`config.mk`:
```
export PLATFORM = ihp-sg13g2
export DESIGN_NAME = mem_access_unit
export DESIGN_NICKNAME = d
export VERILOG_FILES = /design/src/rtl/mem_access_unit.sv
export SDC_FILE = /design/constraint.sdc
export NUM_CORES = 1
export LEC_CHECK = 0
export CAP_MARGIN = 20
export CORE_MARGIN = 22
export CORE_UTILIZATION = 60
export DETAILED_ROUTE_END_ITERATION = 16
export DONT_BUFFER_PORTS = 1
export PLACE_DENSITY = 0.81
export SLEW_MARGIN = 30
export SYNTH_ARGS = -nofsm -noshare
export SYNTH_HDL_FRONTEND = slang
export SYNTH_SLANG_ARGS = --single-unit
```
`constraint.sdc`:
```
create_clock -name clk -period 1.5 [get_ports clk]
set_input_delay 0.3 -clock clk [delete_from_list [all_inputs] [get_ports clk]]
set_output_delay 0.3 -clock clk [all_outputs]
set_load 0.01 [all_outputs]
```
`src/rtl/mem_access_unit.sv`:
```
// mem_access_unit: single-outstanding load/store unit bridging the MEM stage to a handshaked data memory
module mem_access_unit #(
  parameter int ACK_TIMEOUT = 255
) (
  input  logic        clk,
  input  logic        reset,
  input  logic        op_valid,
  input  logic        op_write,
  input  logic [1:0]  op_size,
  input  logic        op_unsigned,
  input  logic [31:0] op_addr,
  input  logic [31:0] op_wdata,
  output logic        stall,
  output logic        done,
  output logic [31:0] rdata,
  output logic        addr_err,
  output logic        timeout_err,
  output logic        mem_req,
  output logic        mem_we,
  output logic [31:0] mem_addr,
  output logic [3:0]  mem_be,
  output logic [31:0] mem_wdata,
  input  logic        mem_ack,
  input  logic [31:0] mem_rdata
);
  localparam int CW = $clog2(ACK_TIMEOUT + 1);
  typedef enum logic [1:0] {IDLE, BUSY, DONE} state_t;
  state_t state, next;
  logic [CW-1:0] cnt;
  logic [1:0] a_lo, sz;
  logic uns, wr;
  logic take, bad, accept, expire;
  logic [3:0] be_n;
  logic [31:0] wd_n, ld_n;
  logic [7:0] lb;
  logic [15:0] lh;
  // the cycle carrying a timeout pulse lets the stalled op retire, so it is not re-accepted
  assign take = state == IDLE && op_valid && !timeout_err;
  assign bad = op_size == 2'b11 || (op_size == 2'b01 && op_addr[0]) || (op_size == 2'b10 && op_addr[1:0] != 2'b00);
  assign accept = take && !bad;
  assign expire = state == BUSY && !mem_ack && cnt == CW'(ACK_TIMEOUT - 1);
  assign stall = !reset && (accept || state == BUSY);
  assign done = state == DONE;
  // state register
  always_ff @(posedge clk)
    state <= reset ? IDLE : next;
  // next state: ack beats a same-cycle timeout
  always_comb begin
    next = state;
    next = state == IDLE ? (accept ? BUSY : IDLE) :
           state == BUSY ? (mem_ack ? DONE : expire ? IDLE : BUSY) : IDLE;
  end
  // lane steering for the request and lane extraction for the load result
  always_comb begin
    be_n = op_size == 2'b00 ? 4'b0001 << op_addr[1:0] :
           op_size == 2'b01 ? (op_addr[1] ? 4'b1100 : 4'b0011) : 4'b1111;
    wd_n = !op_write ? 32'd0 : op_size == 2'b00 ? {4{op_wdata[7:0]}} :
           op_size == 2'b01 ? {2{op_wdata[15:0]}} : op_wdata;
    lb = mem_rdata[{a_lo, 3'b000} +: 8];
    lh = a_lo[1] ? mem_rdata[31:16] : mem_rdata[15:0];
    ld_n = wr ? 32'd0 : sz == 2'b00 ? {{24{lb[7] & !uns}}, lb} :
           sz == 2'b01 ? {{16{lh[15] & !uns}}, lh} : mem_rdata;
  end
  // request registers, pulses, ack timer and captured load data
  always_ff @(posedge clk) begin
    if (reset) begin
      addr_err <= 1'b0;
      timeout_err <= 1'b0;
      mem_req <= 1'b0;
      mem_we <= 1'b0;
      mem_addr <= '0;
      mem_be <= '0;
      mem_wdata <= '0;
      rdata <= '0;
      cnt <= '0;
      a_lo <= '0;
      sz <= '0;
      uns <= 1'b0;
      wr <= 1'b0;
    end else begin
      addr_err <= take && bad;
      timeout_err <= expire;
      if (accept) begin
        mem_req <= 1'b1;
        mem_we <= op_write;
        mem_addr <= {op_addr[31:2], 2'b00};
        mem_be <= be_n;
        mem_wdata <= wd_n;
        cnt <= '0;
        a_lo <= op_addr[1:0];
        sz <= op_size;
        uns <= op_unsigned;
        wr <= op_write;
      end else if (state == BUSY) begin
        if (mem_ack || expire) begin
          mem_req <= 1'b0;
          mem_we <= 1'b0;
        end
        if (mem_ack) rdata <= ld_n;
        cnt <= cnt + 1'b1;
      end
    end
  end
endmodule
```
# Word-level counts from Yosys, hierarchy flattened
# Index checks and enable logic that the tools add are counted.
# word_totals
in_bits,104
output_inout_bits,106
regBits,118
wordCells,73
# classes
mux,19
addsub,1
bitwise_logic,3
eq_ne,7
n_shift,2
n_reduce_logical,27
# op_table
operator,count
two-way mux 32 bit,6
variable part select 32 x 6 -> 8 bit,1
two-way mux 16 bit,1
two-way mux 4 bit,3
logical AND 1 bit,9
adder 8 x 1 -> 8 bit (second input constant),1
== test 8 bit (second input constant),1
== test 2 x 1 -> 1 bit (second input constant),3
== test 2 bit (second input constant),3
logical NOT 2 bit,3
two-way mux 1 bit,6
two-way mux 2 bit,3
nonzero test 2 bit,3
logical NOT 1 bit,5
logical OR 1 bit,4
left shift 1 x 2 -> 4 bit (first input constant),1
AND reduction 3 bit,1
bitwise AND 1 bit,2
AND reduction 2 bit,1
OR reduction 2 bit,1
NOT 1 bit,1

# Depth between registers and ports, before layout
# Gate-level depths: netlist (run 1).
# logic_depth
word_depth,8
ltp_mapped,7

# Least setup slack after synthesis (run 1)
# OpenSTA, ideal clock, no wires.
# synth_path
kind,in2out
startpoint,input port reset
endpoint,output port stall
required_time_ps,1200
t_arrival_ps,944
cell_stages,6
path_slack_ps,256
path_buffers,3
path_cell_list,buf_2 -> nor4_2 -> buf_4 -> buf_4 -> nand2_1 -> o21ai_1
# synth_between
elab_chain_len,2
# synth_rtl
item,line,rtl
from (decl),6,"input logic reset,"
logical NOT 1 bit,42,assign stall = !reset && (accept || state == BUSY);
logical AND 1 bit,42,
to (decl),13,"output logic stall,"
# No other way between the ends.

# Worst setup path after layout (run 1)
# layout_path
startpoint,register state[0]
endpoint,output port stall
# layout_between
elab_chain_len,6
word_cells_on_any_way,7
# layout_rtl
item,line,rtl
from (decl),28,"state_t state, next;"
from (signal assigned),46,state <= reset ? IDLE : next;
logical NOT 2 bit,38,assign take = state == IDLE && op_valid && !timeout_err;
logical AND 1 bit (2 in a row),38,
logical AND 1 bit,40,assign accept = take && !bad;
logical OR 1 bit (*),42,
logical AND 1 bit (*),42,
# Mark *: on every way between the ends. The rest lies on a longest branch, timed or not.

==> results.txt, run 1 <==
- The flow ran to the end, but the final reports show violations.
- The final reports fail on fanout limit.
- Post-detailed-routing wire length: 28.5 mm
* Mean area per synthesized cell: 17.2 sq um
* Max Transition Viols Final: 0
- Along the worst path, the maximum fanout reaches 5.
* Number of synthesized register bits: 118
- Part of the Yosys area used for sequential elements: 51.7%
- The initialized floorplan defines 35 standard-cell rows.
- The number of different library cells used by synthesis comes to 31.
- After detailed routing, the Metal4 layer carries 2.01 mm of wire.
- The number of global-route vias before repair is 5445.
- Fmax: 718 MHz
- The tree built by TritonCTS fans out to 118 sinks.
- Skew-Pair Late Insertion Delay: 0.42 ns
* Shortest clock period the worst path allows after layout: 1.39 ns
- The path class of the tightest hold or removal check is primary input to flop.
- Least-Margin Pin Slew: 0.341 ns
* Count leader, synth: dfrbpq_1
- The most used flip-flop cell after synthesis is dfrbpq_1.
- CTS tree: done
* Residual DRC: 0
* Slowest cell delay on critical path: 0.21 ns
* Sort of element at the end of the critical path: output pin
* GRT Resource Usage Total: 11.4%
- Wire length of the first global-routing pass: 41.6 mm
- Number of ports placed on the die boundary: 210
- Global placer's final weighted congestion: 0.583
- Critical path, cell by cell: or2_1, nor4_2, nand2_2, o21ai_1
- Final Hold Slack: 0.00787 ns
- After synthesis, the most frequently instantiated cells are dfrbpq_1 (118), o21ai_1 (96), inv_1 (91).
- For the final database, setup skew stands at 0.0136 ns.
- Iteration-0 DRC Markers: 432
- Pin count of the biggest net entering global routing: 22
* Layout cell share with drive strength beyond 1: 8.86%
* Worst path slowest cell: dfrbpq_2
- The first detailed-routing pass took 5 iterations.
- Via/cell ratio: 6.41
- Dividing total power by cell area gives a power density of 554 nW/um^2.
* Die Y: 181 microns
- TritonCTS created 49 clock buffers.
* Antenna diode count: 0
- Setup TNS: 0 ns
- Once the floorplan was initialized, standard cells occupied 62.0% of the core.
- Utilization of the core after routing: 76.6%
* Core box area: 18000 sq um
* Data required time at the worst endpoint: 1.20 ns
* Initial antenna violation count: 0
* Worst r2r path cells: 7
- Ranking of synthesized cells by area: dfrbpq_1 (52%), o21ai_1 (7.8%), mux2_1 (7.5%)
- After clock tree synthesis, the clock-pin slew on the worst setup and hold paths is 0.04 ns.
- Number of synthesis warnings: 1
* Worst slew margin: 86.4%
- Master cell of the clock root buffer: buf_4
- Count of cells along the worst hold path: 2
* Post-layout nets: 988
* Data arrival time of the worst path: 1.09 ns
* RSZ-0062 raised after global routing: false
- The clock tree synthesis step divided the H-tree into 5 levels.
- Once detail routing completed, the nets flagged for antenna violations numbered 0.
- The number of hold-slack violations in the final timing report is 0.
- Maximum resistive drop on vdd: 12900 uV
* Signed area change from the synthesized netlist to the final layout: 23.6%
* Leak pwr: 366 nW
* Number of max-fanout violations in the final report: 1
- Uppermost layer routed: Metal5
* Max-cap violations: 0
* Post-route clock period utilization: 92.8%
- Setup violations remaining at the end of the flow were counted as 0.
- Max Root-Sink Buffers: 3
- Synthesis produced 649 cells.
- Routed wirelength normalized by instance count: 31.9 microns
- Summed over its instances, the top area cell type makes up 51.7% of the synthesized netlist area.
* Area of the mapped netlist: 11200 sq um
- The worst setup path is launched from a flop.
- Vias after detailed routing: 5714
- Total gr overflow: 0
- The detailed router put a total of 14.6 mm of wire on Metal2.
- The routed design uses 11.9 mm of Metal3 wire.
- Path type of the worst setup path: flop to output pin
* DP Wirelength: 21.0 mm
* Die W: 181 microns
- Overall die area: 32600 sq um
* Taps Inserted: 0
- Input and output buffers added on the ports amount to 0.
- The largest total area in the synthesized netlist belongs to dfrbpq_1.
## layout by cell type, fill, tap and decap left out, types with 2 or more instances in the layout
master,Yosys,layout
tiehi,1,118
dfrbpq_1,118,116
inv_1,91,101
o21ai_1,96,96
buf_1,21,58
dlygate4sd3_1,0,47
mux2_1,46,46
nand3_1,41,41
nand4_1,36,36
buf_4,7,34
nand2_1,33,32
buf_2,33,20
a22oi_1,19,19
a221oi_1,19,19
nor2_1,18,18
buf_8,0,17
a21o_1,9,9
mux4_1,9,9
and2_1,8,8
nor3_1,6,6
nand2b_1,7,6
xnor2_1,6,6
nor2b_1,5,5
nand3b_1,4,4
a21oi_1,3,3
or2_1,3,3
nor4_2,2,2
nor4_1,2,2
xor2_1,2,2
tielo,1,2
dfrbpq_2,0,2
## flip-flops by register name, indices dropped and copies added (netlist names), 2 cells and up
name,count
mem_wdata,32
rdata,32
mem_addr,30
cnt,8
mem_be,4
a_lo,2
state,2
sz,2
## stage by stage
stage	setup slack [ns]	cell area (sq um)	total power (W)	std cells
2_1_floorplan	0.256	12000	0.00490	767
3_3_place_gp	0.149	12100	0.00498	778
3_5_place_dp	0.176	12100	0.00500	778
4_1_cts	0.00525	13700	0.00763	881
5_1_grt	0.00859	13800	0.00790	892
6_report	0.108	13800	0.00766	892
## final cells by class
class                      instances  area [sq um]
fill                             692          4220
inverter                          91           495
timing repair buffer             127          1410
sequential                       118          5780
clock buffer                      49           856
tie                              120           871
clock inverter                    10          54.4
multi-input combinational        377          4350
## routing by layer
| metal | up-vias | global-route usage, % |
|---|---|---|
| Metal1 | 2709 | - |
| Metal3 | 301 | 16.4 |
| Metal2 | 2702 | 29.7 |
| Metal4 | 2 | 1.00 |
| Metal5 | - | 0 |
## timing repair
action	CTS	global route
setup endpoints to repair	1	1
gates resized for setup	1	4
endpoints found under the hold margin	71	5
hold buffers	43	4
pin swaps	2	3
setup buffers	1	1
## logic make-up after synthesis
group | after synthesis | synth area share [%]
buffers and inverters | 152 | 9.38
and+or+nand+nor | 168 | 13.9
muxes | 55 | 10.5
DFF | 118 | 51.7
AOI/OAI and AO/OA | 146 | 13.4
other | 2 | 0.130
xor gates and xnor gates | 8 | 1.04
## final timing paths
kind / from / end / slack, ns
setup / recovery: state[0]$_SDFF_PP0_ / stall / 0.11
hold / removal: op_size[1] / sz[1]$_SDFFE_PP0P_ / 0.008
setup reg to reg: state[0]$_SDFF_PP0_ / mem_addr[16]$_SDFFE_PP0P_ / 0.11
hold reg to reg: cnt[4]$_SDFFE_PP0P_ / cnt[4]$_SDFFE_PP0P_ / 0.32
## worst max-delay path, delay by kind of cell, from the launching register on
kind,cells,cell delay [ns]
AOI/OAI and AO/OA,1,0.10
DFF,1,0.21
and+or+nand+nor,3,0.36
## where the power goes
part | internal, W | switching, W
combinational | 0.000262 | 0.000319
sequential | 0.00441 | 0.0000895
clock | 0.00160 | 0.000981
total | 0.00627 | 0.00139
Note: power is estimated with default switching activity, not from simulation.
==> inputs of run 2 (changes only) <==
--- a/config.mk
+++ b/config.mk
@@ -6,11 +6,13 @@
 export NUM_CORES = 1
 export LEC_CHECK = 0
 export CAP_MARGIN = 20
+export CORE_ASPECT_RATIO = 2
 export CORE_MARGIN = 22
 export CORE_UTILIZATION = 60
 export DETAILED_ROUTE_END_ITERATION = 16
 export DONT_BUFFER_PORTS = 1
 export PLACE_DENSITY = 0.81
+export REMOVE_ABC_BUFFERS = 1
 export SLEW_MARGIN = 30
 export SYNTH_ARGS = -nofsm -noshare
 export SYNTH_HDL_FRONTEND = slang
==> run 2 against run 1 <==
  * Worst hold slack worse by 0.0057 ns
  * Register-to-register slack hardly changed
  * Global-route usage is 0.14 points lower
  * The flow still finishes with violations (fanout limit)
==> results.txt, run 2 (same netlist as run 1, synthesis figures left out) <==
- The startpoint identified for the worst hold timing path is reset.
- Summed over all cells, the static leakage comes to 369 nW.
- GRT Resource Usage Total: 11.2%
- Core box area: 18100 sq um
* Area used by sequential logic in the layout: 5780 sq um
- The startpoint identified for the worst register-to-register timing path is state[1]$_SDFF_PP0_.
- The routed design uses 11.9 mm of Metal3 wire.
- After detailed routing, the number of vias per cell comes to 6.35.
- Kind of start point of the critical path: flop
- R2r endpoint: mem_addr[22]$_SDFFE_PP0P_
- The final reports fail on fanout limit.
- Counting along the longest clock path gives a buffer depth of 3.
* Number of detailed-routing iterations run before antenna repair: 5
- Fmax: 715 MHz
- Final hold violation count: 0
* Skew-Pair Late Insertion Delay: 0.37 ns
- Worst slew margin: 85.4%
- The finished layout holds 849 standard cells, fillers aside.
- Of the total power, the share spent switching nets is 17.1%.
* Fill count: 739
- Clock input transition at the sequential cells of the worst setup and hold paths: 0.02 ns
- H-tree levels: 5
- Detailed-routed wire length on Metal4: 1.82 mm
- Together, buffers and inverters on the worst path number 1.
- Of the cells placed in the final design, the portion with a size suffix greater than 1 is 8.60%.
* Number of buffers added on ports: 0
- The initial utilization of the core area, before any placement, comes to 61.6%.
* Critical path peak fanout: 5
- For this run, global-route usage on Metal4 was measured as 0.794%.
- Power spread over the standard cell area amounts to 682 nW/um^2.
- Data required time at the worst endpoint: 1.20 ns
* Metal2 layer wirelength in the final routing: 13.7 mm
* Iteration-0 DRC Markers: 378
* CTS tree: done
- Final Hold Slack: 0.00215 ns
- The path class of the tightest hold or removal check is primary input to flop.
- GR peak layer: Metal2
- RSZ-0062 raised after global routing: true
- Among all stages on the critical path, the largest delay is contributed by dfrbpq_2.
* Max Transition Viols Final: 0
* Leading cell type in the layout, fill and taps excluded: tiehi
- For this block, the via count after detailed routing is 5387.
- Residual DRC: 0
- Utilization of the core after routing: 76.1%
- In this run the power spent charging and discharging nets is 0.00161 W.
- The first global-routing pass estimated 40.1 mm of wire.
- In the global route stage, Metal3 resource usage came out at 16.1%.
- The kind of cell with the highest combined delay along the critical path is simple AND/OR/NAND/NOR gates.
- For this design the top-level I/O count stands at 210.
- Combinational share of power: 5.4%
- Global placer's final weighted congestion: 0.602
- Signed area change from the synthesized netlist to the final layout: 23.4%
- In the finished design, the share of the clock period the worst path needs comes to 93.3%.
- Critical path, cell by cell: or2_1, nor4_2, buf_8, nand2_2, o21ai_1
- In this run, CTS created clock tree buffers numbering 49.
- Die Y: 237 microns
- The die covers 33300 sq um.
- Total gr overflow: 0
* Int Power: 0.00780 W
- Max-cap violations: 0
- Num Clock Sinks: 118
- Maximum resistive drop on vdd: 9290 uV
- Count of standard-cell rows: 50
* DP Wirelength: 21.8 mm
- Post-layout nets: 945
- The run finished, with violations left.
* Setup slack, reg-to-reg: 0.11 ns
- Master cell of the clock root buffer: buf_8
- Antenna diode count: 0
- Endpoint of the worst hold-timing path: rdata[28]$_SDFFE_PP0P_
- The number of cells on the worst reg-to-reg path is 8.
- Share of power burned in registers: 47.9%
- The initial antenna violation count came to 0.
* Shortest clock period the worst path allows after layout: 1.40 ns
* Path type of the worst setup path: flop to output pin
* Sort of element at the end of the critical path: output pin
* Routed wirelength normalized by instance count: 32.3 microns
- Least-Margin Pin Slew: 0.365 ns
- Largest clock skew in the final design: 0.0109 ns
- Top flop regs: mem_wdata (32), rdata (32), mem_addr (30)
- Power share of the clock group: 46.7%
* Total area of multi-input combinational cells: 4340 sq um
- Pin count of the biggest net entering global routing: 34
- Global routing consumed, on the Metal2 layer, 29.9% of the routing resources.
- Final setup violation count: 0
- On the worst path, the slowest cell contributes a delay of 0.19 ns.
* Die W: 141 microns
* Post-detailed-routing wire length: 27.4 mm
* Number of max-fanout violations in the final report: 1
- Power consumption: 0.00942 W
* Via count of the first global-routing pass: 5031
* Count of cells along the worst hold path: 1
- Data arrives at the worst endpoint at 1.10 ns.
- Commonest cells after routing, fill and taps aside: tiehi (118), dfrbpq_1 (116), inv_1 (101), o21ai_1 (96), buf_1 (61)
* Number of nets with antenna violations after routing: 0
* Taps Inserted: 0
* DP Cell Count: 782
[run 2: cell types whose count changed in the layout (fill, tap and decap cells not counted), moves of 3 or more]
cell,delta
buf_4,-34
buf_8,+20
dlygate4sd3_1,-41
buf_16,+16
buf_1,+3
buf_2,-7
[run 2: how the worst max path moves through the flow]
stage | start | endpoint | slack (ns) | cells after the start
after detailed placement | op_size[0] | a_lo[1]$_SDFFE_PP0P_ | 0.19 | 6
after global placement | op_size[0] | a_lo[1]$_SDFFE_PP0P_ | 0.20 | 6
after CTS | state[0]$_SDFF_PP0_ | stall | 0.03 | 5
after floorplan | op_valid | stall | -1.01 | 4
final | state[1]$_SDFF_PP0_ | stall | 0.10 | 5
after global routing | state[1]$_SDFF_PP0_ | mem_wdata[20]$_SDFFE_PP0P_ | -0.007 | 8
[run 2: layout make-up]
type / instances / area share [%]
clock buffers: 49 / 10.9
clock inverters: 10 / 0.394
inverters: 91 / 3.59
multi-input cells: 377 / 31.5
flip-flops and latches: 118 / 41.9
tie cells: 120 / 6.31
repair buffers: 84 / 5.45
[run 2: layer usage]
metal   up-vias  share of wire [%]
Metal2     2446                 50
Metal3      296                 43
Metal4        6                6.6
Metal1     2639                  -
Metal5        -              0.033
[run 2: what timing repair did]
action                     CTS  global route
setup buffers                0             2
hold buffers                 3             3
resized for setup            0             5
setup endpoints to repair    0             1
hold endpoints to repair     5             5
[run 2: worst register-to-register path: cells and delay by family, from the launching register on]
kind / cells / stage delay (ns)
buffers and inverters: 4 / 0.59
AOI/OAI and AO/OA: 1 / 0.06
DFF: 1 / 0.19
and+or+nand+nor: 3 / 0.41
[run 2: stage by stage]
stage | area, sq um | setup TNS, ns | setup WS (ns)
4_1_cts | 13700 | 0 | 0.0300
3_3_place_gp | 12100 | 0 | 0.201
2_1_floorplan | 11500 | -81.73 | -1.01
3_5_place_dp | 12100 | 0 | 0.195
6_report | 13800 | 0 | 0.101
5_1_grt | 13800 | -0.0181 | -0.00677
[run 2: power by group through the flow]
stage / combinational, W / clock (W) / sequential (W)
global route: 0.000558 / 0.00458 / 0.00453
CTS: 0.000486 / 0.00443 / 0.00452
global placement: 0.000453 / 0 / 0.00455
detailed placement: 0.000473 / 0 / 0.00455
floorplan: 0.000320 / 0 / 0.00451
finish: 0.000508 / 0.00440 / 0.00451
==> inputs of run 3 (changes only) <==
--- a/config.mk
+++ b/config.mk
@@ -8,10 +8,10 @@
 export CAP_MARGIN = 20
 export CORE_ASPECT_RATIO = 2
 export CORE_MARGIN = 22
-export CORE_UTILIZATION = 60
+export CORE_UTILIZATION = 56
 export DETAILED_ROUTE_END_ITERATION = 16
 export DONT_BUFFER_PORTS = 1
-export PLACE_DENSITY = 0.81
+export PLACE_DENSITY = 0.8
 export REMOVE_ABC_BUFFERS = 1
 export SLEW_MARGIN = 30
 export SYNTH_ARGS = -nofsm -noshare
==> constraint.sdc (replaced) <==
create_clock -name clk -period 1.2 [get_ports clk]
set_input_delay 0.24 -clock clk [delete_from_list [all_inputs] [get_ports clk]]
set_output_delay 0.24 -clock clk [all_outputs]
set_load 0.01 [all_outputs]
==> run 3 against run 2 <==
  * The run ends with fanout limit, setup timing unresolved
  * Wire length rose by 17%
  * Power is 29% higher
  * Core utilization increased by 0.93 points
  * Register-to-register slack worse by 0.16 ns
  * Largest power group unchanged
  * Clock skew shrank 0.0012 ns
  * Global-route usage grew 0.64 points
  * Sequential share of layout area shrank 3.7 points
  * Non-clock buffer count rose by 63
  * Die area up 5.3%
==> results.txt, run 3 (same netlist as run 1, synthesis figures left out) <==
- Result of the run: finished, violations left
- Violated checks: fanout limit, setup timing
- In the routed layout, each cell is associated on average with a via count of 6.56.
- Sort of element at the end of the critical path: output pin
- The H-tree was split into 5 levels.
- For the pin with the worst max-slew slack, the measured transition is 0.315 ns.
- Global placer's final weighted congestion: 0.575
- Num Clock Sinks: 118
- The most critical setup path has its endpoint at stall.
- The number of clock buffers added by TritonCTS is 49.
- Data required time at the worst endpoint: 0.96 ns
* Type of the worst min-delay path: primary input to flop
- Input and output buffers added on the ports amount to 0.
- Post-layout nets: 1008
- In this run, the number of DRC markers left after iteration 0 of detailed routing was 592.
* Skew-Pair Late Insertion Delay: 0.37 ns
- The filler cells instantiated in the layout total 675.
- The count of nets left with antenna violations once routing finished came out at 0.
- Die Y: 244 microns
- Along the worst path, the maximum fanout reaches 8.
- Clock input transition at the sequential cells of the worst setup and hold paths: 0.02 ns
- Die W: 144 microns
* CTS tree: done
- The analysis attributes to cell leakage a power of 432 nW.
* Total gr overflow: 0
- At the worst endpoint, the arrival time is 1.11 ns.
- The final layout contains routed wiring with a total length of 32.2 mm.
* Layout cell share with drive strength beyond 1: 11.4%
* GRT Resource Usage Total: 11.9%
- Master cell of the clock root buffer: buf_8
* Core box area: 19600 sq um
* Antenna diode count: 0
- Maximum resistive drop on vdd: 17800 uV
- Taps Inserted: 0
* R2r endpoint: mem_wdata[24]$_SDFFE_PP0P_
- Final Hold Slack: 0.00660 ns
* Fmax: 740 MHz
* Kind of start point of the critical path: primary input
- Timing analysis after detailed placement gives a worst setup slack of -0.113 ns.
- For this run, the detailed router's first-pass iteration total came to 5.
- The first global-routing pass estimated 43.8 mm of wire.
- Utilization of the core after routing: 77.0%
- Reg-to-reg critical path startpoint: state[0]$_SDFF_PP0_
- The final route contains 5980 vias.
- Pin count of the biggest net entering global routing: 25
- The number of hold-slack violations in the final timing report was 0.
* Initial standard-cell utilization of the core: 57.0%
- Shortest clock period the worst path allows after layout: 1.35 ns
- Summing all placed instances gives a cell area of 12300 sq um.
* Final setup violation count: 27
- Max Root-Sink Buffers: 3
* RSZ-0062 raised after global routing: true
* Residual DRC: 0
- Pwr Density: 802 nW/um^2
* Max-cap violations: 0
* Worst r2r path cells: 9
- In the final layout, the registers with the most flip-flops are mem_wdata (32), rdata (32), mem_addr (30).
* Setup slack, reg-to-reg: -0.05 ns
* Setup ws final: -0.151 ns
- Layout Cell Area excl Fill: 15100 sq um
- Number of max-fanout violations in the final report: 1
- Path type of the worst setup path: primary input to output pin
- After floorplanning, the core was divided into 52 placement rows.
* Number of ports placed on the die boundary: 210
- Post-route clock period utilization: 113%
* Routed wirelength normalized by instance count: 35.3 microns
- On the final layout, the worst clock skew is 0.00961 ns.
- The die covers 35100 sq um.
* Signed area change from the synthesized netlist to the final layout: 35.2%
* Initial antenna violation count: 0
- Worst slew margin: 87.4%
- DP Wirelength: 21.4 mm
* Commonest cells after routing, fill and taps aside: dfrbpq_1 (118), tiehi (118), inv_1 (101), o21ai_1 (96)
- Setup TNS: -0.648 ns
- The critical path starts at op_addr[1].
* Max Transition Viols Final: 0
* Via count of the first global-routing pass: 5515
run 3: layout make-up:
class	instances	area (sq um)	area share [%]
clock buffers	49	1500	9.95
clock inverters	10	54.4	0.360
inverters	91	495	3.28
repair buffers	147	2050	13.6
multi-input cells	377	4360	28.8
tie cells	120	871	5.76
flip-flops and latches	118	5780	38.2
run 3: worst max-delay path: stages:
cell and delay [ns]:
nor3_1 0.17, or2_1 0.16, buf_4 0.12, buf_1 0.22, nand2_2 0.09, o21ai_1 0.11
run 3: worst min path at each step:
| stage | startpoint | endpoint | depth (start not counted) |
|---|---|---|---|
| finish | op_write | mem_wdata[28]$_SDFFE_PP0P_ | 2 |
| global route | op_write | mem_wdata[28]$_SDFFE_PP0P_ | 2 |
| CTS | mem_ack | timeout_err$_SDFF_PP0_ | 2 |
| detailed placement | cnt[4]$_SDFFE_PP0P_ | cnt[4]$_SDFFE_PP0P_ | 2 |
| global placement | uns$_SDFFE_PP0P_ | uns$_SDFFE_PP0P_ | 2 |
| floorplan | rdata[0]$_SDFFE_PP0P_ | rdata[0]$_SDFFE_PP0P_ | 2 |
run 3: repair_timing:
action,CTS,global route
setup buffers,4,8
gates resized for setup,17,29
pin swaps,7,34
endpoints found under the hold margin,82,2
hold buffers,47,2
endpoints found under the setup margin,1,85
run 3: where the power goes:
part	total [W]	switching (W)	internal [W]
clock	0.00558	0.00161	0.00397
sequential	0.00564	0.000117	0.00553
combinational	0.000904	0.000461	0.000442
run 3: metal layers:
metal	vias up	routed length (microns)	global-route usage, %
Metal5	-	12	0
Metal4	4	3320	2.09
Metal3	433	12700	15.9
Metal2	2769	16200	31.4
Metal1	2774	-	-
run 3: stage by stage:
step,power [W],cells
after floorplan,0.00604,706
after global placement,0.00629,785
after detailed placement,0.00633,786
after CTS,0.0120,896
after global routing,0.0124,912
final,0.0121,912
